$ cat src/rtl/tqvp_pwm_multi.sv
`default_nettype none
// ============================================================================
// Module  : tqvp_pwm_multi
// Brief   : Multi-channel PWM for the TinyQV peripheral bus; shared prescaler
//           and period counter, edge/center modes, double-buffered duty.
//           Optional macro PWM_EXT_SYNC_EN: ui_in[1] rising edge restarts.
// Rev     : 1.0  initial release
// ============================================================================
module tqvp_pwm_multi #(
    parameter int NUM_CH     = 4,
    parameter int PRESCALE_W = 16
) (
    input  logic       clk,
    input  logic       rst_n,
    input  logic [7:0] ui_in,
    output logic [7:0] uo_out,
    input  logic [3:0] address,
    input  logic       data_write,
    input  logic [7:0] data_in,
    output logic [7:0] data_out
);

    localparam logic [PRESCALE_W-1:0] c_PRE_ONE = 1;
    localparam logic [7:0]            c_CNT_ONE = 8'd1;

    logic [7:0]            r_duty_shadow [NUM_CH];
    logic [7:0]            r_duty_active [NUM_CH];
    logic [PRESCALE_W-1:0] r_prescale;
    logic [PRESCALE_W-1:0] r_pre_cnt;
    logic [PRESCALE_W-1:0] w_pre_nxt;
    logic [7:0]            r_top;
    logic [7:0]            r_cnt;
    logic [7:0]            w_cnt_nxt;
    logic                  r_en;
    logic                  r_en_prev;
    logic                  r_center;
    logic                  r_mode;
    logic                  r_dir_down;
    logic                  w_dir_nxt;
    logic                  r_wrap;
    logic                  w_tick;
    logic                  w_boundary;
    logic                  w_sync_en;
    logic                  w_sync_restart;
    logic [NUM_CH-1:0]     r_pol;
    logic [NUM_CH-1:0]     r_ch_en;
    logic [NUM_CH-1:0]     r_pwm;
    logic                  w_unused;

    assign w_unused = &{1'b0, ui_in};

    // ------------------------------------------------------------------
    // Register file
    // ------------------------------------------------------------------
    always_ff @(posedge clk) begin
        if (!rst_n) begin
            for (int i = 0; i < NUM_CH; i++) r_duty_shadow[i] <= '0;
            r_prescale <= '0;
            r_top      <= '0;
            r_en       <= 1'b0;
            r_center   <= 1'b0;
            r_pol      <= '0;
            r_ch_en    <= '0;
            r_wrap     <= 1'b0;
        end else begin
            if (data_write) begin
                case (address)
                    4'h8: r_prescale[7:0]            <= data_in;
                    4'h9: r_prescale[PRESCALE_W-1:8] <= data_in[PRESCALE_W-9:0];
                    4'hA: r_top                      <= data_in;
                    4'hB: begin
                        r_en     <= data_in[0];
                        r_center <= data_in[1];
                    end
                    4'hC: r_pol   <= data_in[NUM_CH-1:0];
                    4'hD: r_ch_en <= data_in[NUM_CH-1:0];
                    default: begin
                        for (int i = 0; i < NUM_CH; i++)
                            if (address == 4'(i)) r_duty_shadow[i] <= data_in;
                    end
                endcase
            end
            // a wrap in the same cycle as the W1C write must not be lost
            if (w_boundary)
                r_wrap <= 1'b1;
            else if (data_write && address == 4'hE && data_in[0])
                r_wrap <= 1'b0;
        end
    end

`ifdef PWM_EXT_SYNC_EN
    logic r_sync_en;
    logic r_sync_prev;

    always_ff @(posedge clk) begin
        if (!rst_n) begin
            r_sync_en   <= 1'b0;
            r_sync_prev <= 1'b0;
        end else begin
            r_sync_prev <= ui_in[1];
            if (data_write && address == 4'hB) r_sync_en <= data_in[2];
        end
    end

    assign w_sync_en      = r_sync_en;
    assign w_sync_restart = r_en && r_sync_en && ui_in[1] && !r_sync_prev;
`else
    assign w_sync_en      = 1'b0;
    assign w_sync_restart = 1'b0;
`endif

    always_comb begin
        data_out = '0;
        case (address)
            4'h8: data_out = r_prescale[7:0];
            4'h9: data_out[PRESCALE_W-9:0] = r_prescale[PRESCALE_W-1:8];
            4'hA: data_out = r_top;
            4'hB: data_out = {5'b0, w_sync_en, r_center, r_en};
            4'hC: data_out = 8'(r_pol);
            4'hD: data_out = 8'(r_ch_en);
            4'hE: data_out = {7'b0, r_wrap};
            default: begin
                for (int i = 0; i < NUM_CH; i++)
                    if (address == 4'(i)) data_out = r_duty_shadow[i];
            end
        endcase
    end

    // ------------------------------------------------------------------
    // Prescaler and period counter
    // ------------------------------------------------------------------
    always_comb begin
        w_tick    = 1'b0;
        w_pre_nxt = r_pre_cnt;
        w_cnt_nxt = r_cnt;
        w_dir_nxt = r_dir_down;
        if (r_en) begin
            if (r_pre_cnt >= r_prescale) begin
                w_tick    = 1'b1;
                w_pre_nxt = '0;
            end else begin
                w_pre_nxt = r_pre_cnt + c_PRE_ONE;
            end
        end
        if (w_tick) begin
            // r_mode remembers the mode the counter is running in, so a
            // center-bit flip restarts the sequence cleanly
            if (r_en_prev && (r_center != r_mode)) begin
                w_cnt_nxt = '0;
                w_dir_nxt = 1'b0;
            end else if (!r_center) begin
                w_cnt_nxt = (r_cnt >= r_top) ? '0 : r_cnt + c_CNT_ONE;
                w_dir_nxt = 1'b0;
            end else if (r_top == '0) begin
                w_cnt_nxt = '0;
                w_dir_nxt = 1'b0;
            end else if (!r_dir_down && (r_cnt < r_top)) begin
                w_cnt_nxt = r_cnt + c_CNT_ONE;
            end else begin
                w_cnt_nxt = r_cnt - c_CNT_ONE;
                w_dir_nxt = (w_cnt_nxt != '0);
            end
        end
        w_boundary = w_tick && (w_cnt_nxt == '0);
        if (w_sync_restart) begin
            w_pre_nxt  = '0;
            w_cnt_nxt  = '0;
            w_dir_nxt  = 1'b0;
            w_boundary = 1'b1;
        end
    end

    always_ff @(posedge clk) begin
        if (!rst_n) begin
            r_pre_cnt  <= '0;
            r_cnt      <= '0;
            r_dir_down <= 1'b0;
            r_mode     <= 1'b0;
            r_en_prev  <= 1'b0;
        end else begin
            r_en_prev <= r_en;
            if (!r_en) begin
                r_pre_cnt  <= '0;
                r_cnt      <= '0;
                r_dir_down <= 1'b0;
                r_mode     <= r_center;
            end else begin
                r_pre_cnt  <= w_pre_nxt;
                r_cnt      <= w_cnt_nxt;
                r_dir_down <= w_dir_nxt;
                if (!r_en_prev || w_tick) r_mode <= r_center;
            end
        end
    end

    // ------------------------------------------------------------------
    // Per-channel compare and output stage
    // ------------------------------------------------------------------
    always_ff @(posedge clk) begin
        if (!rst_n) begin
            for (int i = 0; i < NUM_CH; i++) r_duty_active[i] <= '0;
            r_pwm <= '0;
        end else begin
            for (int i = 0; i < NUM_CH; i++) begin
                // tracking the shadow while disabled makes the first enabled
                // cycle already compare against the freshly loaded duty
                if (!r_en || !r_en_prev || w_boundary)
                    r_duty_active[i] <= r_duty_shadow[i];
                r_pwm[i] <= (r_en && r_ch_en[i]) ?
                            ((r_cnt < r_duty_active[i]) ^ r_pol[i]) : r_pol[i];
            end
        end
    end

    for (genvar i = 0; i < 8; i++) begin : g_uo
        assign uo_out[i] = r_pwm[i % NUM_CH];
    end

endmodule
`default_nettype wire
$ cat config.mk
export PLATFORM = asap7
export DESIGN_NAME = tqvp_pwm_multi
export DESIGN_NICKNAME = d
export VERILOG_FILES = /design/src/rtl/tqvp_pwm_multi.sv
export SDC_FILE = /design/constraint.sdc
export NUM_CORES = 1
export LEC_CHECK = 0
export ABC_AREA = 1
export BUFFER_PORTS_ARGS = -buffer_cell BUFx2_ASAP7_75t_R
export CAP_MARGIN = 20
export CORE_AREA = 3 3 17.6 17.8
export CORNER = WC
export CTS_CLUSTER_DIAMETER = 50
export CTS_CLUSTER_SIZE = 20
export DETAILED_ROUTE_END_ITERATION = 7
export DIE_AREA = 0 0 20.6 20.8
export GPL_TIMING_DRIVEN = 0
export PLACE_DENSITY = 0.88
export SETUP_SLACK_MARGIN = 40.0
export SYNTH_ARGS = -nofsm -noshare
export SYNTH_HDL_FRONTEND = slang
export SYNTH_SLANG_ARGS = --single-unit
$ cat constraint.sdc
# times in ps, capacitances in fF
create_clock -name clk -period 730 [get_ports clk]
set_input_delay 109.5 -clock clk [delete_from_list [all_inputs] [get_ports clk]]
set_output_delay 109.5 -clock clk [all_outputs]
set_load 5 [all_outputs]
# [Yosys cells after proc, flatten, opt, wreduce, memory -nomap -nowiden]
# Memories as Yosys holds them, arrays and structs flattened.
# Cells that the tools add are included.
[totals] ff_bits=66 ram_bits=64 output_inout_bits=16 memories=2
[memory_table] name="r_duty_active" words=4 word_bits=8 rd=4 rd_clocked_by_memory_dff=0 wr=4 line="27" rtl="logic [7:0] r_duty_active [NUM_CH];"
[memory_table] name="r_duty_shadow" words=4 word_bits=8 rd=4 rd_clocked_by_memory_dff=0 wr=4 line="26" rtl="logic [7:0] r_duty_shadow [NUM_CH];"
[op_classes] n_addsub=3 n_lt_le_gt_ge=7 n_eq_ne=13 n_mux=57 bitwise_logic=13 n_reduce_logical=30
[op_table] operator="$mux W8" count=18
[op_table] operator="$pmux W8 S7" count=1
[op_table] operator="$lt A8 B8 Y1" count=5
[op_table] operator="$mux W1" count=38
[op_table] operator="$eq A4 B4 Y1 const B" count=7
[op_table] operator="$add A16 B1 Y16 const B" count=1
[op_table] operator="$ge A16 B16 Y1" count=1
[op_table] operator="$logic_not A8 Y1" count=2
[op_table] operator="$reduce_and A2 Y1" count=8
[op_table] operator="$logic_and A1 B1 Y1" count=9
[op_table] operator="$add A8 B1 Y8 const B" count=1
[op_table] operator="$eq A4 B2 Y1 const B" count=2
[op_table] operator="$ge A8 B8 Y1" count=1
[op_table] operator="$or A1 B1 Y1" count=8
[op_table] operator="$reduce_bool A8 Y1" count=1
[op_table] operator="$sub A8 B1 Y8 const B" count=1
[op_table] operator="$reduce_or A6 Y1" count=1
[op_table] operator="$eq A4 B1 Y1 const B" count=1
[op_table] operator="$logic_not A4 Y1" count=1
[op_table] operator="$ne A4 B4 Y1 const B" count=1
[op_table] operator="$xor A1 B1 Y1" count=4
[op_table] operator="$logic_not A1 Y1" count=3
[op_table] operator="$logic_or A1 B1 Y1" count=3
[op_table] operator="$ne A2 B1 Y1 const B" count=1
[op_table] operator="4 further kinds" count=4

# [Longest topological paths before layout]
[depth] depth_word=14 depth_mapped=19 ltp_nobuf=16

# [Worst setup path after synthesis]
# Ideal clock, no wire load.
[synth_path] path_kind="reg-to-reg" start="register r_top[5]" end="memory r_duty_active[0][0]" arrival_ps=619.3 required_time_ps=700.7 path_slack_ps=81.4 path_stages_with_launch=17 synth_period_minus_slack_ps=648.6 cell_sequence="DFFHQNx1 -> INVx2 -> NOR2x2 -> INVx2 -> OAI21x1 -> AOI21x1 -> OAI21x1 -> OAI21x1 -> NOR2x2 -> INVx2 -> AOI21x1 -> AOI21x1 -> NAND3x1 -> OAI21x1 -> BUFx12f -> NAND3x2 -> NAND2x2"
[synth_lines] item="from (decl)" line="31" rtl="logic [7:0] r_top;"
[synth_lines] item="from (signal assigned)" line="70" rtl="4'hA: r_top <= data_in;"
[synth_lines] item="to (decl)" line="27"

==> summary.md <==
| Metric | Value |
|---|---|
| DRT Pass-1 Iters | 6 |
| DRT antenna net count | 0 |
| Sequential power share | 40.2% |
| RSZ-0062 raised after global routing | true |
| Synth Flop Type | DFFHQNx1 |
| Final period util | 92.0% |
| F_max | 1490 MHz |
| H-tree level count | 4 |
| Crit path DAT | 774 ps |
| Worst VDD drop | 1690 uV |
| Synth-to-layout area growth | 11.4% |
| Crit start category | flop |
| M2 usage | 17.3% |
| Cell mode on critical path | AOI21x1 |
| Core ar. | 208 sq um |
| Clk slew on worst S/H paths | 26 ps |
| Total power | 0.000425 W |
| Clock network power share | 51.0% |
| First-pass GRT wire length | 4330 um |
| Rows | 53 |
| Iter 0 DRT Violations | 202 |
| CTS buffer count | 17 |
| Post-synth cell types | 42 |
| Slowest Stage Delay on Critical Path | 81 ps |
| Starting Density | 63.4% |
| Worst-Margin Slew | 124 ps |
| Via/cell ratio | 7.41 |
| Crit path capture type | flop |
| CTS sink cnt | 130 |
| Delay-heaviest family, CP | buffers and inverters |
| Synth Warn # | 1 |
| Max-Cap Viols | 0 |
| Max transition margin | 61.2% |
| Gpl congestion | 0.614 |
| WP data required | 832 ps |
| Worst setup path category | reg2reg |
| Nets | 1137 |
| Main area contributors after synthesis | DFFHQNx1 (29%), NAND2x1 (7.8%), NAND3x2 (6.6%) |
| Sw Ratio | 25.4% |
| Largest net degree at the start of global routing | 17 |
| PortBufs | 27 |
| Switching Power | 0.000108 W |
| Worst min path class | in2reg |
| CP cell instances | BUFx6f -> INVx4 -> NAND2x1 -> INVx1 -> AOI21x1 -> OAI21x1 -> AOI21x1 -> BUFx6f -> AOI21x1 -> INVx1 -> OAI21x1 -> AOI21x1 -> AOI21x1 -> NAND2x1 -> NOR2x1 -> AOI21x1 -> BUFx3 -> BUFx6f -> NAND3x1 -> NAND2x2 |
| Asr flop ratio synth | 0% |
| CP max-delay cell | DFFHQNx1 |
| Critical path fanouts, max | 10 |
| WL per Instance | 2.30 um |
| Clk buf depth | 2 |
| M4 Track Usage GR | 2.20% |
| Final hold vios | 0 |
| Final setup vio count | 0 |
| Sequential-to-total area share from yosys stat | 28.7% |
| Vias in the first global route | 8115 |
| Total GRT Usage | 7.85% |
| Status | complete, no violations |
| DIE AREA | 428 sq um |
| TritonCTS clock tree | built |
| Syn Area/Cell | 0.126 sq um |
| Commonest non-fill, non-tap cell in the layout | INVx1 |
| Yosys reg bits | 130 |
| Fin crit period | 672 ps |
| Share of cells above drive strength 1 | 33.3% |
| Commonest cells after routing, fill and taps aside | INVx1 (158), BUFx2 (139), DFFHQNx1 (130) |
| Die H | 20.8 um |
| Die X | 20.6 um |
| Min Hold Slack | 53.1 ps |
| Setup WS pre-CTS | -14.4 ps |
| Logic pwr share | 8.8% |
| Dpl cell area | 137 sq um |
| Antenna Cells | 0 |
| Overflow after GRT | 0 |
| Worst-Skew Late Latency | 127 ps |
| Syn_nets | 1072 |
| I/O pin count | 39 |
| Clk root buf | BUFx4 |
| Yosys top cell area share | 28.7% |
| GRT M3 Usage | 16.5% |
| Internal power | 0.000315 W |
| Post-route cell area | 147 sq um |
| Post-route worst setup slack | 58.1 ps |
| Synth area leader | DFFHQNx1 |
| Via count | 9134 |
| Layout Skew | 9.37 ps |
| Residual DRC count | 0 |
| Setup TNS | 0 ps |
| Pwr Density | 2890 mW/mm^2 |
| Final wirelength | 2840 um |
| Crit path buf inv count | 7 |
| Most Crowded Layer GR | M2 |
| Syn Inst Count | 1049 |
| Post-CTS Hold Buffers | 0 |
| Final Max Slew Viols | 0 |
| P_leak | 2120 nW |
| Post-DP HPWL | 2130 um |
| Synthesized area | 132 sq um |
-- per-stage QoR --
step	std cells	utilization (%)
after CTS	1222	70.1
after floorplan	1049	-
final	1233	70.7
after detailed placement	1182	65.9
after global placement	1182	65.9
after global routing	1233	70.7
-- metal layers --
metal / vias up / routed length (um)
M1: 3501 / -
M5: 2 / 66
M6: 0 / 3
M4: 74 / 382
M2: 4915 / 937
M7: - / 0
M3: 642 / 1450
-- flip-flops by register name, indices dropped and copies added (netlist names), 4 cells and up --
name           cells
r_duty_active     32
r_cnt              8
r_pol              4
r_pre_cnt         16
r_pwm              4
r_prescale        16
r_ch_en            4
r_top              8
r_duty_shadow     32
-- cells by family after synthesis --
logic type	count (synthesis)	share of synthesized area, %
compound gates	234	20.5
xor+xnor	27	3.37
fa+ha+maj	4	0.398
buf+inv	298	14.5
flops	130	28.7
simple gates	356	32.5
-- cell type report --
class                      count  area [sq um]
tap                          106          3.09
clock buffer                  22          5.32
sequential                   130          37.9
buffer                       126          11.4
timing repair buffer          46          3.63
multi-input combinational    621          74.9
clock inverter                10          2.68
inverter                     172          7.93
fill                         955          60.9
-- power groups by stage --
stage                     combinational (W)  sequential (W)  clock [W]
after global routing              0.0000384        0.000171   0.000222
final                             0.0000373        0.000171   0.000217
after floorplan                   0.0000281        0.000176          0
after global placement            0.0000343        0.000177          0
after CTS                         0.0000352        0.000171   0.000216
after detailed placement          0.0000346        0.000177          0
-- Yosys cell counts, drive strengths merged, types with 3 or more instances --
master and number:
AOI22 5, NOR2 67, OA211 40, INV 172, AOI21 46, XOR2 21, NOR3 3, NAND2 148
NAND3 74, AND2 17, OA21 9, AO21 24, OAI21 34, AND3 31, BUF 126, DFFHQN 130
XNOR2 6, AO32 52, OA22 3, OR3 8, AO22 19, MAJ 4, AND4 3
-- path summary, 6_finish.rpt --
path,from,end,slack [ps],depth (start not counted)
hold reg to reg,r_pol[1],r_pwm[1],99,1
hold / removal,data_in[1],r_center,53,2
setup reg to reg,r_cnt[2],r_duty_active[1][0],58,20
setup / recovery,r_cnt[2],r_duty_active[1][0],58,20
-- timing repair --
item | 4_1_cts | 5_1_grt
gates cloned | 0 | 0
gates resized for setup | 3 | 7
setup endpoints to repair | 32 | 30
setup buffers | 8 | 11
pin swaps | 2 | 2
(Power assumes the default switching activity.)
